### src/rtl/stage_wb_pkg.sv
// Shared definitions for the writeback stage: datapath width, wb_sel and
// load funct3 encodings, FSM state type and the W pipeline register layout.
package stage_wb_pkg;

    localparam int unsigned XLEN = 32;

    // Writeback source select
    localparam logic [1:0] WB_ALU = 2'b00;
    localparam logic [1:0] WB_MEM = 2'b01;
    localparam logic [1:0] WB_PC4 = 2'b10;

    // Load width/sign encodings
    localparam logic [2:0] F3_LB  = 3'b000;
    localparam logic [2:0] F3_LH  = 3'b001;
    localparam logic [2:0] F3_LW  = 3'b010;
    localparam logic [2:0] F3_LBU = 3'b100;
    localparam logic [2:0] F3_LHU = 3'b101;

    typedef enum logic {
        S_IDLE = 1'b0,
        S_WAIT = 1'b1
    } wb_state_e;

    // W pipeline register payload
    typedef struct packed {
        logic            valid;
        logic [XLEN-1:0] alu_out;
        logic [XLEN-1:0] pc4;
        logic [4:0]      rd;
        logic            reg_wen;
        logic [1:0]      wb_sel;
        logic [2:0]      funct3;
    } w_reg_t;

endpackage

### src/rtl/stage_wb_if.sv
// Bus bundle between the M stage / data memory (master side) and the
// writeback stage (slave side).
//   M-stage:  validM, alu_outM, pc4M, rdM, reg_wenM, wb_selM, funct3M
//   memory:   dmem_rdata, dmem_rvalid
//   results:  wb_en, wb_rd, wb_data, stall_req, load_err
interface stage_wb_if;

    logic                          validM;
    logic [stage_wb_pkg::XLEN-1:0] alu_outM;
    logic [stage_wb_pkg::XLEN-1:0] pc4M;
    logic [4:0]                    rdM;
    logic                          reg_wenM;
    logic [1:0]                    wb_selM;
    logic [2:0]                    funct3M;
    logic [stage_wb_pkg::XLEN-1:0] dmem_rdata;
    logic                          dmem_rvalid;
    logic                          wb_en;
    logic [4:0]                    wb_rd;
    logic [stage_wb_pkg::XLEN-1:0] wb_data;
    logic                          stall_req;
    logic                          load_err;

    modport master (
        output validM, alu_outM, pc4M, rdM, reg_wenM, wb_selM, funct3M,
        output dmem_rdata, dmem_rvalid,
        input  wb_en, wb_rd, wb_data, stall_req, load_err
    );

    modport slave (
        input  validM, alu_outM, pc4M, rdM, reg_wenM, wb_selM, funct3M,
        input  dmem_rdata, dmem_rvalid,
        output wb_en, wb_rd, wb_data, stall_req, load_err
    );

endinterface

### src/rtl/stage_wb_load_extend.sv
// load_extend: picks the addressed byte/halfword/word out of a memory word
// and sign- or zero-extends it; flags misaligned halfword/word accesses.
// Mirror of the store mask generator.
//   funct3     in  load width/sign
//   sft        in  byte offset within the word
//   rdata      in  word returned by data memory
//   data       out extended load value
//   misaligned out access not naturally aligned (data still extracted)
module load_extend
    import stage_wb_pkg::*;
(
    input  logic [2:0]      funct3,
    input  logic [1:0]      sft,
    input  logic [XLEN-1:0] rdata,
    output logic [XLEN-1:0] data,
    output logic            misaligned
);

    logic [7:0]  byte_sel;
    logic [15:0] half_sel;

    // Lane selection
    always_comb begin
        byte_sel = rdata[7:0];
        case (sft)
            2'd0:    byte_sel = rdata[7:0];
            2'd1:    byte_sel = rdata[15:8];
            2'd2:    byte_sel = rdata[23:16];
            default: byte_sel = rdata[31:24];
        endcase
        half_sel = sft[1] ? rdata[31:16] : rdata[15:0];
    end

    // Extension and alignment check; unknown funct3 behaves as LW
    always_comb begin
        data       = rdata;
        misaligned = 1'b0;
        case (funct3)
            F3_LB: begin
                data = {{(XLEN-8){byte_sel[7]}}, byte_sel};
            end
            F3_LBU: begin
                data = {{(XLEN-8){1'b0}}, byte_sel};
            end
            F3_LH: begin
                data       = {{(XLEN-16){half_sel[15]}}, half_sel};
                misaligned = sft[0];
            end
            F3_LHU: begin
                data       = {{(XLEN-16){1'b0}}, half_sel};
                misaligned = sft[0];
            end
            F3_LW: begin
                data       = rdata;
                misaligned = (sft != 2'd0);
            end
            default: begin
                data       = rdata;
                misaligned = (sft != 2'd0);
            end
        endcase
    end

endmodule

### src/rtl/stage_wb.sv
// stage_wb: writeback stage. Registers the M instruction into W, waits for
// the data-memory response on loads (with timeout), and drives the
// register-file write port, upstream stall and forwarding value.
//   clk, rst_n   core clock, async active-low reset
//   bus (slave)  M-stage inputs, dmem response, writeback/stall/error outputs
module stage_wb
    import stage_wb_pkg::*;
#(
    parameter int unsigned MAX_WAIT = 15
) (
    input  logic       clk,
    input  logic       rst_n,
    stage_wb_if.slave  bus
);

    localparam int unsigned CW = $clog2(MAX_WAIT + 1);

    w_reg_t          w_q;
    w_reg_t          w_d;
    wb_state_e       state_q;
    logic [CW-1:0]   cnt_q;
    logic            load_err_q;

    logic            is_load_c;
    logic            timeout_c;
    logic            stall_c;
    logic            misaligned_c;
    logic [XLEN-1:0] ld_data_c;
    logic [XLEN-1:0] wb_data_c;

    load_extend u_load_extend (
        .funct3     (w_q.funct3),
        .sft        (w_q.alu_out[1:0]),
        .rdata      (bus.dmem_rdata),
        .data       (ld_data_c),
        .misaligned (misaligned_c)
    );

    // Load/stall decode; a response in the timeout cycle takes priority
    always_comb begin
        is_load_c = w_q.valid && (w_q.wb_sel == WB_MEM);
        timeout_c = (state_q == S_WAIT) && (cnt_q == CW'(MAX_WAIT)) && !bus.dmem_rvalid;
        stall_c   = is_load_c && !bus.dmem_rvalid && !timeout_c;
    end

    always_comb begin
        w_d.valid   = bus.validM;
        w_d.alu_out = bus.alu_outM;
        w_d.pc4     = bus.pc4M;
        w_d.rd      = bus.rdM;
        w_d.reg_wen = bus.reg_wenM;
        w_d.wb_sel  = bus.wb_selM;
        w_d.funct3  = bus.funct3M;
    end

    // W pipeline register, frozen while stalled
    always_ff @(posedge clk or negedge rst_n) begin
        if (!rst_n) begin
            w_q <= '0;
        end else if (!stall_c) begin
            w_q <= w_d;
        end
    end

    // Wait FSM. cnt_q counts stalled cycles of the current load, so the
    // timeout cycle is the one after MAX_WAIT stall cycles.
    always_ff @(posedge clk or negedge rst_n) begin
        if (!rst_n) begin
            state_q <= S_IDLE;
            cnt_q   <= '0;
        end else begin
            case (state_q)
                S_IDLE: begin
                    cnt_q <= '0;
                    if (stall_c) begin
                        state_q <= S_WAIT;
                        cnt_q   <= CW'(1);
                    end
                end
                S_WAIT: begin
                    if (!stall_c) begin
                        state_q <= S_IDLE;
                        cnt_q   <= '0;
                    end else begin
                        cnt_q <= cnt_q + CW'(1);
                    end
                end
                default: begin
                    state_q <= S_IDLE;
                    cnt_q   <= '0;
                end
            endcase
        end
    end

    // Sticky error: load timeout or misaligned load
    always_ff @(posedge clk or negedge rst_n) begin
        if (!rst_n) begin
            load_err_q <= 1'b0;
        end else if (timeout_c || (is_load_c && misaligned_c)) begin
            load_err_q <= 1'b1;
        end
    end

    // Writeback value; reserved wb_sel falls back to the ALU result
    always_comb begin
        wb_data_c = w_q.alu_out;
        case (w_q.wb_sel)
            WB_MEM:  wb_data_c = ld_data_c;
            WB_PC4:  wb_data_c = w_q.pc4;
            default: wb_data_c = w_q.alu_out;
        endcase
        if (timeout_c) begin
            wb_data_c = '0;
        end
    end

    assign bus.wb_en     = w_q.valid && w_q.reg_wen && (w_q.rd != 5'd0)
                           && (!is_load_c || bus.dmem_rvalid || timeout_c);
    assign bus.wb_rd     = w_q.rd;
    assign bus.wb_data   = wb_data_c;
    assign bus.stall_req = stall_c;
    assign bus.load_err  = load_err_q;

endmodule

### src/flat_wrapper.sv
// flat-port wrapper written by rule: the top's interface ports become plain ports
module stage_wb_flat import stage_wb_pkg::*;
#(
    parameter int unsigned MAX_WAIT = 15
)
  (clk, rst_n, bus_validM, bus_alu_outM, bus_pc4M, bus_rdM, bus_reg_wenM, bus_wb_selM, bus_funct3M, bus_dmem_rdata, bus_dmem_rvalid, bus_wb_en, bus_wb_rd, bus_wb_data, bus_stall_req, bus_load_err);
  stage_wb_if bus_i ();
  input  logic clk;
  input  logic rst_n;
  input wire logic [$bits(bus_i.validM)-1:0] bus_validM;
  input wire logic [$bits(bus_i.alu_outM)-1:0] bus_alu_outM;
  input wire logic [$bits(bus_i.pc4M)-1:0] bus_pc4M;
  input wire logic [$bits(bus_i.rdM)-1:0] bus_rdM;
  input wire logic [$bits(bus_i.reg_wenM)-1:0] bus_reg_wenM;
  input wire logic [$bits(bus_i.wb_selM)-1:0] bus_wb_selM;
  input wire logic [$bits(bus_i.funct3M)-1:0] bus_funct3M;
  input wire logic [$bits(bus_i.dmem_rdata)-1:0] bus_dmem_rdata;
  input wire logic [$bits(bus_i.dmem_rvalid)-1:0] bus_dmem_rvalid;
  output wire logic [$bits(bus_i.wb_en)-1:0] bus_wb_en;
  output wire logic [$bits(bus_i.wb_rd)-1:0] bus_wb_rd;
  output wire logic [$bits(bus_i.wb_data)-1:0] bus_wb_data;
  output wire logic [$bits(bus_i.stall_req)-1:0] bus_stall_req;
  output wire logic [$bits(bus_i.load_err)-1:0] bus_load_err;
  assign bus_i.validM = bus_validM;
  assign bus_i.alu_outM = bus_alu_outM;
  assign bus_i.pc4M = bus_pc4M;
  assign bus_i.rdM = bus_rdM;
  assign bus_i.reg_wenM = bus_reg_wenM;
  assign bus_i.wb_selM = bus_wb_selM;
  assign bus_i.funct3M = bus_funct3M;
  assign bus_i.dmem_rdata = bus_dmem_rdata;
  assign bus_i.dmem_rvalid = bus_dmem_rvalid;
  assign bus_wb_en = bus_i.wb_en;
  assign bus_wb_rd = bus_i.wb_rd;
  assign bus_wb_data = bus_i.wb_data;
  assign bus_stall_req = bus_i.stall_req;
  assign bus_load_err = bus_i.load_err;
  stage_wb #(.MAX_WAIT(MAX_WAIT)) u_core (.clk(clk), .rst_n(rst_n), .bus(bus_i));
endmodule
### config.mk
export PLATFORM = ihp-sg13g2
export DESIGN_NAME = stage_wb_flat
export DESIGN_NICKNAME = d
export VERILOG_FILES = /design/src/rtl/stage_wb_pkg.sv /design/src/rtl/stage_wb_if.sv /design/src/rtl/stage_wb_load_extend.sv /design/src/rtl/stage_wb.sv /design/src/flat_wrapper.sv
export SDC_FILE = /design/constraint.sdc
export NUM_CORES = 1
export LEC_CHECK = 0
export BUFFER_PORTS_ARGS = -buffer_cell sg13g2_buf_2
export CAP_MARGIN = 20
export CORE_MARGIN = 35
export CORE_UTILIZATION = 55
export CTS_CLUSTER_SIZE = 7
export DETAILED_ROUTE_END_ITERATION = 10
export PLACE_DENSITY = 0.91
export SYNTH_ARGS = -nofsm -noshare
export SYNTH_HDL_FRONTEND = slang
export SYNTH_SLANG_ARGS = --single-unit
export TNS_END_PERCENT = 50
### constraint.sdc
create_clock -name clk -period 2.9 [get_ports clk]
set_input_delay 0.29 -clock clk [delete_from_list [all_inputs] [get_ports clk]]
set_output_delay 0.29 -clock clk [all_outputs]
set_load 0.1 [all_outputs]
==> flow_metrics.tcl, run 1 <==
set metrics [dict create \
    outcome "finished with violations" \
    violations "fanout limit" \
    synth.largest_area_cell "dfrbpq_1" \
    p_sw_w 0.000783 \
    cp_slowest_stage_delay_ps 270 \
    synth_compound_area_share_pct 12.0 \
    ios 151 \
    hold_violations 0 \
    crit_type "reg -> out" \
    p_sw_share_pct 26.1 \
    dpl.hpwl_mm 20.3 \
    syn_to_final_growth_pct 19.1 \
    worst_slew_pin_slew_ps 352 \
    ys_seq_elements 82 \
    grt_pass1_vias 4418 \
    fp.dieH_microns 197 \
    drtIter0Drc 398 \
    grt_max_degree 17 \
    path_cells "buf_1 > nand2b_1 > buf_1 > mux2_1 > o21ai_1 > a21oi_1 > buf_2" \
    drtAntennaViolNets 0 \
    final_common_cell "buf_2" \
    root_buffer "buf_4" \
    h-tree-depth 4 \
    drt-pass1-iter-count 5 \
    overflow 0 \
    totalWireLength_mm 24.3 \
    vias 4531 \
    cts_hold_buf 0 \
    cts_sinks 82 \
    synthTopCellsByArea "dfrbpq_1 (45%), mux2_1 (21%), a221oi_1 (4.1%)" \
    path_common_cell "buf_1" \
    p_clk_share_pct 25.1 \
    pwr-share-comb_pct 21.5 \
    seqPwrFrac_pct 53.5 \
    finClkSkew_ps 6.49 \
    dieArea_sq_um 38900 \
    drv_slew 0 \
    place_area_sq_um 10100 \
    cts_buffers 17 \
    min_period_ps 2230 \
    ys.flop_type "dfrbpq_1" \
    start_util_pct 57.9 \
    yosys_warnings 1 \
    power.total_w 0.00301 \
    rsz0062_at_grt "false" \
    synth_seq_area_share_pct 45.1 \
    cp_max_fo 8 \
    drv_fanout 1 \
    timing.slew.headroom_pct 86.0 \
    syn_area_sq_um 8910 \
    drive_above_1_share_pct 25.8 \
    fin_cells 664 \
    synth_top_area_share_pct 45.1 \
    p_leak_nw 376 \
    final_cell_area_sq_um 10600 \
    drt-vias-per-instance 6.82 \
    fin_crit_sh_pct 76.8 \
    synth_nets 575 \
    row_count 32 \
    rr_worst_depth 8 \
    io_buffers 150 \
    synth-xor-area-share_pct 0.489 \
    path_clk_slew_ps 40 \
    clkLatencyLatePin_ps 340 \
    cts_tree "done" \
    endpoint_kind "primary output" \
    crit_slowest_cell "nand2b_1" \
    cts_setup_buffers 0 \
    hold_depth 2 \
    p_int_w 0.00222 \
    synth.avg_cell_area_sq_um 19.2 \
    route.detailed.drc 0 \
    drv_cap 0 \
    power_density_nw_per_um2 283 \
    core_area_sq_um 15400 \
    n_tap_cell 0 \
    placedCellCount 633 \
    fin_tns_setup_ps 0 \
    grt_pass1_wl_mm 34.3 \
    antenna_found_initial 0 \
    synth.area.mux_share_pct 22.2 \
    synth-simple-area-share_pct 13.2 \
    synthCells 464 \
    layout.nets 763 \
    yosysUniqueCellTypes 31 \
    die_x_microns 197 \
    routedWlPerCell_microns 36.5 \
    whs_ps 113 \
    peakVddDrop_v 0.00365 \
    track_usage_pct 8.00 \
    required_ps 2610 \
    final_cell_mix "buf_2 (150), mux2_1 (105), dfrbpq_1 (82)" \
    synth_comb_area_leader "multiplexers" \
    setup_violations 0 \
    gp_congestion 0.579 \
    cts_resized 0 \
    cp-start-kind "register" \
    diodes 0 \
    max_freq_mhz 449 \
    critPathArrivalTime_ps 1940 \
    min_path_type "in -> reg" \
    clock_path_buffers 2 \
]
==> state kept, by name, indices dropped and copies added (netlist names) <==
| name | cells |
|---|---|
| u_core.bus.wb_rd | 5 |
| u_core.w_q | 71 |
| u_core.cnt_q | 4 |
| u_core.bus.load_err | 1 |
| u_core.state_q | 1 |
==> power by group through the flow <==
stage / Sequential (W) / Combinational [W] / Clock (W)
floorplan: 0.00161 / 0.000473 / 0
global placement: 0.00162 / 0.000626 / 0
detailed placement: 0.00162 / 0.000640 / 0
CTS: 0.00161 / 0.000643 / 0.000763
global route: 0.00161 / 0.000676 / 0.000804
finish: 0.00161 / 0.000645 / 0.000753
==> critical path: cells and delay by family, from the launching register on <==
| kind | cells | cell delay (ps) |
|---|---|---|
| buffers and inverters | 3 | 670 |
| and+or+nand+nor | 1 | 270 |
| DFF | 1 | 240 |
| AOI/OAI and AO/OA | 2 | 230 |
| muxes | 1 | 170 |
==> Yosys cell counts (13+ instances only) <==
| cell | n |
|---|---|
| nor2_1 | 15 |
| a21oi_1 | 16 |
| dfrbpq_1 | 82 |
| o21ai_1 | 20 |
| nand2_1 | 34 |
| buf_1 | 21 |
| nand2b_1 | 13 |
| and2_1 | 14 |
| buf_8 | 13 |
| a221oi_1 | 25 |
| a22oi_1 | 23 |
| mux2_1 | 105 |
| nand3b_1 | 14 |
==> kinds of logic after synthesis <==
group,Yosys count
buffers and inverters,51
xor gates and xnor gates,3
muxes,107
and+or+nand+nor,127
AOI/OAI and AO/OA,94
DFF,82
==> path summary, 6_finish.rpt <==
check                                    start             endpoint  slack (ps)
min in group asynchronous                rst_n  u_core.bus.wb_rd[4]         140
worst max-delay path            u_core.w_q[43]       bus_wb_data[6]         670
max in group asynchronous                rst_n       u_core.w_q[54]        1990
worst max register to register   u_core.w_q[4]       u_core.w_q[25]        1090
worst min-delay path            bus_wb_selM[1]        u_core.w_q[4]         110
worst min register to register  u_core.state_q      u_core.cnt_q[0]         310
==> final cells by class <==
class,instances,area [sq um]
Clock buffer,17,392
Timing Repair Buffer,216,1840
Multi-Input combinational cell,331,4270
Inverter,4,21.8
Sequential cell,82,4020
Fill cell,707,4770
Clock inverter,14,76.2
==> through the flow <==
| stage | worst slack, ps | utilization [%] |
|---|---|---|
| global placement | 1130 | 66.0 |
| floorplan | 871 | - |
| detailed placement | 1080 | 66.0 |
| global route | 575 | 69.0 |
| CTS | 698 | 69.0 |
| finish | 673 | 69.0 |
==> metal layers <==
metal   vias up  track usage [%]  routed length [microns]
Metal2     2126             19.9                    12200
Metal1     2159                -                        -
Metal3      246             12.6                    10700
Metal4        0            0.279                     1410
Metal5        -                0                        0
Note: power is estimated with default switching activity, not from simulation.
==> run 2, diff against run 1 <==
- ABC_AREA: unset -> 1
- CORE_UTILIZATION: 55 -> 53
- PLACE_DENSITY: 0.91 -> 0.89
- clock period: 2.9 -> 2.26 ns (I/O delays scaled with it)
==> run 2 against run 1 <==
Compared with the run above:
- the flow still finishes with violations (fanout limit)
- routed wire length fell by 9.3%
- final area fell by 2.0%
- register-to-register slack got worse by 430 ps
- core utilization fell by 0.85 points
- flip-flop and latch count did not move
- combinational power rose by 31%
- via count fell by 11%
- non-clock buffer count fell by 10
==> flow_metrics.tcl, run 2 <==
set metrics [dict create \
    final_cell_mix "buf_2 (144), dfrbpq_1 (82), mux2_1 (64)" \
    required_ps 2030 \
    finClkSkew_ps 4.56 \
    row_count 32 \
    synthCells 464 \
    path_cells "buf_1 > nand2_1 > nand2_2 > nand2_2 > nand2_2 > nand2_2 > buf_1 > nand3_1 > nand2_2 > a21oi_2 > buf_2" \
    min_path_type "in -> reg" \
    wl_metal3_mm 10.1 \
    critPathArrivalTime_ps 1810 \
    clkLatencyLatePin_ps 330 \
    layout.nets 761 \
    h-tree-depth 4 \
    rsz0062_at_grt "false" \
    power_density_nw_per_um2 369 \
    drv_cap 0 \
    final_cell_area_sq_um 10400 \
    fin_cells 662 \
    p_sw_share_pct 25.3 \
    fillers 717 \
    start_util_pct 55.5 \
    drt-vias-per-instance 6.06 \
    reg2reg_from "u_core.cnt_q[0]" \
    p_clk_share_pct 24.5 \
    fp.dieH_microns 196 \
    crit_type "reg -> out" \
    rr_worst_depth 8 \
    cts_tree "done" \
    ys_seq_elements 82 \
    synthTopCellsByArea "dfrbpq_1 (47%), mux2_1 (14%), a22oi_1 (5.1%)" \
    core_area_sq_um 15300 \
    yosysUniqueCellTypes 28 \
    route.detailed.drc 0 \
    place_area_sq_um 9940 \
    worst_slew_pin_slew_ps 243 \
    gp_congestion 0.575 \
    top_layer_used "Metal4" \
    cp_max_fo 8 \
    cts_resized 0 \
    ios 151 \
    synth_top_area_share_pct 47.4 \
    p_sw_w 0.000970 \
    dpl.hpwl_mm 18.9 \
    cts_sinks 82 \
    final_common_cell "buf_2" \
    die_x_microns 196 \
    clock_path_buffers 2 \
    root_buffer "buf_4" \
    crit_path_start "u_core.w_q[44]" \
    track_usage_pct 7.43 \
    cts_buffers 17 \
    power.total_w 0.00384 \
    wl_metal2_mm 11.3 \
    p_int_w 0.00287 \
    yosys_warnings 1 \
    grt_max_degree 17 \
    min_period_ps 2040 \
    grt_pass1_wl_mm 31.8 \
    dr_wl_metal4_microns 587 \
    synth.avg_cell_area_sq_um 18.3 \
    syn_to_final_growth_pct 22.9 \
    timing.slew.headroom_pct 90.3 \
    cp_slowest_stage_delay_ps 310 \
    path_clk_slew_ps 40 \
    setup_violations 0 \
    antenna_found_initial 0 \
    drtAntennaViolNets 0 \
    fin_crit_sh_pct 90.1 \
    whs_ps 55.9 \
    io_buffers 150 \
    hold_violations 0 \
    seqPwrFrac_pct 53.5 \
    crit_end "bus_wb_data[20]" \
    multi_input_area_sq_um 3710 \
    n_tap_cell 0 \
    overflow 0 \
    r2r-end "u_core.w_q[20]" \
    grt_pass1_vias 4213 \
    synth_nets 575 \
    cp_num_buf_inv 3 \
    seqCellArea_sq_um 4020 \
    dieArea_sq_um 38600 \
    synth.largest_area_cell "dfrbpq_1" \
    fin_tns_setup_ps 0 \
    placedCellCount 631 \
    violations "fanout limit" \
    endpoint_kind "primary output" \
    drt-pass1-iter-count 4 \
    synthMostInstantiatedCell "dfrbpq_1" \
    netlist_top_cells_count "dfrbpq_1 (82), mux2_1 (64), nand2_1 (47), a22oi_1 (40), nand2_2 (37)" \
    totalWireLength_mm 22.0 \
    crit_slowest_cell "dfrbpq_1" \
    max_freq_mhz 491 \
    drv_slew 0 \
    crit_cells 11 \
    peakVddDrop_v 0.00559 \
    cp-start-kind "register" \
    outcome "finished with violations" \
    cts_setup_buffers 0 \
    syn_area_sq_um 8470 \
    drive_above_1_share_pct 36.1 \
    pwr-share-comb_pct 22.0 \
    drv_fanout 1 \
    path_common_cell "nand2_2" \
    diodes 0 \
    cts_hold_buf 0 \
    vias 4013 \
    routedWlPerCell_microns 33.2 \
    drtIter0Drc 173 \
    crit_family "buffers and inverters" \
    largest_reg_flops 71 \
    ys.flop_type "dfrbpq_1" \
    r2r_setup_slack_ps 660 \
    top_register "u_core.w_q" \
    synth_seq_area_share_pct 47.4 \
    p_leak_nw 388 \
]
[run 2: cell count changes in the layout (fill, tap and decap cells not counted), sizes merged, moves of 17 or more]
| cell | change |
|---|---|
| inv | +21 |
| a21oi | +18 |
| mux2 | -41 |
| nand3 | +23 |
| nand2 | +50 |
| a22oi | +17 |
| a221oi | -25 |
[run 2: cell type report]
type                            instances  area share (%)
Sequential cell                        82            38.6
Clock buffer                           17            3.77
Clock inverter                         14           0.732
Timing Repair Buffer                  206            19.8
Multi-Input combinational cell        318            35.6
Inverter                               25            1.50
[run 2: per-layer routing]
layer	up-vias	GRT usage, %
Metal1	2056	-
Metal2	1858	17.8
Metal3	99	12.4
Metal4	0	0
Metal5	-	0
[run 2: logic make-up (layout without fill, tap and decap cells)]
logic type      count (synthesis)  after routing  synth area share [%]
compound gates                109            109                  14.1
simple gates                  144            144                  15.6
buf+inv                        64            262                  8.96
mux                            64             64                  13.7
xor+xnor                        1              1                 0.171
flops                          82             82                  47.4
[run 2: worst min path at each step]
stage               cells after the start             endpoint                 from
floorplan                               1      u_core.cnt_q[0]      u_core.cnt_q[0]
global placement                        2  u_core.bus.load_err  u_core.bus.load_err
detailed placement                      2  u_core.bus.wb_rd[0]  u_core.bus.wb_rd[0]
CTS                                     2        u_core.w_q[4]       bus_wb_selM[1]
global route                            2       u_core.w_q[75]           bus_validM
finish                                  2        u_core.w_q[4]       bus_wb_selM[1]
[run 2: power by group through the flow]
| stage | Clock [W] | Combinational [W] | Sequential (W) |
|---|---|---|---|
| 2_1_floorplan | 0 | 0.000583 | 0.00206 |
| 3_3_place_gp | 0 | 0.000832 | 0.00207 |
| 3_5_place_dp | 0 | 0.000847 | 0.00207 |
| 4_1_cts | 0.000958 | 0.000849 | 0.00205 |
| 5_1_grt | 0.00101 | 0.000892 | 0.00206 |
| 6_report | 0.000939 | 0.000845 | 0.00206 |
[run 2: through the flow]
stage | setup WS, ps | util (%)
2_1_floorplan | 507 | -
3_3_place_gp | 659 | 65.1
3_5_place_dp | 556 | 65.1
4_1_cts | 187 | 68.2
5_1_grt | 64.7 | 68.2
6_report | 224 | 68.2
==> run 3, diff against run 2 <==
- CTS_CLUSTER_DIAMETER: unset -> 120
- GPL_TIMING_DRIVEN: unset -> 0
- PLACE_DENSITY: 0.89 -> unset
- PLACE_DENSITY_LB_ADDON: unset -> 0.05
==> run 3 against run 2 <==
Compared with the run above:
- the flow still finishes with violations (fanout limit)
- first-iteration DRC count up 52%
- die area unchanged
- core utilization up 3.1 points
==> flow_metrics.tcl, run 3 (synthesized netlist as in run 2, its figures left out) <==
set metrics [dict create \
    outcome "finished with violations" \
    violations "fanout limit" \
    worst_slack_ps 179 \
    whs_ps 46.3 \
    power_density_nw_per_um2 358 \
    drv_fanout 1 \
    cts_tree "done" \
    fin_tns_setup_ps 0 \
    track_usage_pct 7.94 \
    crit_type "reg -> out" \
    min_period_ps 2080 \
    crit_end "bus_wb_data[29]" \
    worst_slew_pin_slew_ps 301 \
    syn_to_final_growth_pct 28.4 \
    drt-pass1-iter-count 4 \
    wl_metal2_mm 12.6 \
    drive_above_1_share_pct 39.0 \
    dieArea_sq_um 38600 \
    fp.dieH_microns 196 \
    dp_slack_ps 153 \
    max_freq_mhz 480 \
    rsz0062_at_grt "false" \
    path_clk_slew_ps 40 \
    r2r_setup_slack_ps 650 \
    h-tree-depth 4 \
    cp_max_fo 8 \
    drtAntennaViolNets 0 \
    r2r-end "u_core.w_q[1]" \
    route.detailed.drc 0 \
    setup_violations 0 \
    routedWlPerCell_microns 34.5 \
    min_path_type "in -> reg" \
    gp_congestion 0.559 \
    diodes 0 \
    final_common_cell "buf_2" \
    drtIter0Drc 263 \
    totalWireLength_mm 23.9 \
    crit_path_start "u_core.w_q[44]" \
    top_register "u_core.w_q" \
    endpoint_kind "primary output" \
    dpl.hpwl_mm 19.9 \
    wl_metal3_mm 10.5 \
    peakVddDrop_v 0.00908 \
    critPathArrivalTime_ps 1860 \
    final_cell_mix "buf_2 (146), dfrbpq_1 (81), mux2_1 (64)" \
    reg2reg_from "u_core.cnt_q[0]" \
    required_ps 2030 \
    cts_buffers 17 \
    n_tap_cell 0 \
    hold_violations 0 \
    cp-start-kind "register" \
    rr_worst_depth 11 \
    seqCellArea_sq_um 4020 \
    utilization_pct 71.2 \
    multi_input_area_sq_um 3710 \
    start_util_pct 55.5 \
    clkLatencyLatePin_ps 340 \
    drv_slew 0 \
    drt-vias-per-instance 6.03 \
    vias 4176 \
    io_buffers 150 \
    row_count 32 \
    layout.nets 791 \
    grt_pass1_vias 4319 \
    p_leak_nw 368 \
    grt_pass1_wl_mm 33.6 \
    finClkSkew_ps 8.63 \
    fin_crit_sh_pct 92.1 \
    clock_path_buffers 2 \
    drv_cap 0 \
    antenna_found_initial 0 \
    root_buffer "buf_4" \
    cts_sinks 82 \
    die_x_microns 196 \
    core_area_sq_um 15300 \
    fillers 694 \
    timing.slew.headroom_pct 88.0 \
    hold_depth 2 \
    grt_max_degree 17 \
    overflow 0 \
    dr_wl_metal4_microns 765 \
    ios 151 \
    largest_reg_flops 71 \
]
==> run 3: cell types whose count changed in the layout (fill, tap and decap cells not counted), moves of 2 or more <==
cell / delta
buf_1: -2
dlygate4sd3_1: +2
buf_16: -6
buf_8: +23
buf_4: +11
buf_2: +2
==> run 3: worst min path at each step <==
stage                        startpoint                  end  slack, ps
finish                   bus_wb_selM[0]        u_core.w_q[3]         50
global route             bus_wb_selM[0]        u_core.w_q[3]          4
CTS                      bus_wb_selM[1]        u_core.w_q[4]         20
detailed placement  u_core.bus.load_err  u_core.bus.load_err        300
global placement    u_core.bus.load_err  u_core.bus.load_err        290
floorplan               u_core.cnt_q[0]      u_core.cnt_q[0]        280
==> run 3: cell type report <==
type                            instances  area share [%]
Buffer                                 39            5.54
Clock buffer                           17            3.60
Clock inverter                         14           0.701
Inverter                               25            1.43
Multi-Input combinational cell        318            34.1
Sequential cell                        82            37.0
Timing Repair Buffer                  197            17.7
==> run 3: critical path: stages, from the launching register on <==
cell      delay (ps)
dfrbpq_2         200
buf_16            70
buf_4            110
inv_8             30
buf_16            70
buf_2            120
nand2_2           50
nand2_2           50
nand2_2           40
nand2_2           50
nand2_2           90
buf_8            100
buf_4            120
nand3_1          130
nand2_2           60
a21oi_2           70
buf_8            130
==> run 3: repair_timing <==
item | 4_1_cts | 5_1_grt
setup endpoints to repair | 16 | 16
resized for setup | 13 | 21
pin swaps | 0 | 2
hold buffers | 0 | 2
setup buffers | 0 | 0
endpoints found under the hold margin | 0 | 2
==> run 3: stage by stage <==
step / std cells / cell area (sq um) / power [W]
final: 692 / 10900 / 0.00390
after global routing: 692 / 10900 / 0.00402
after CTS: 690 / 10700 / 0.00387
after detailed placement: 659 / 10200 / 0.00290
after global placement: 614 / 9840 / 0.00286
after floorplan: 464 / 8480 / 0.00264
==> run 3: routing by layer <==
| metal | track usage, % | vias up | share of wire (%) |
|---|---|---|---|
| Metal4 | 0 | 0 | 3.2 |
| Metal1 | - | 2117 | - |
| Metal5 | 0 | - | 0 |
| Metal3 | 12.7 | 118 | 44 |
| Metal2 | 19.7 | 1941 | 53 |
==> run 3: report_power, final <==
part	switching [W]	total, W	internal (W)
Clock	0.000413	0.000966	0.000553
Sequential	0.0000358	0.00205	0.00202
Combinational	0.000560	0.000878	0.000318
Total	0.00101	0.00390	0.00289
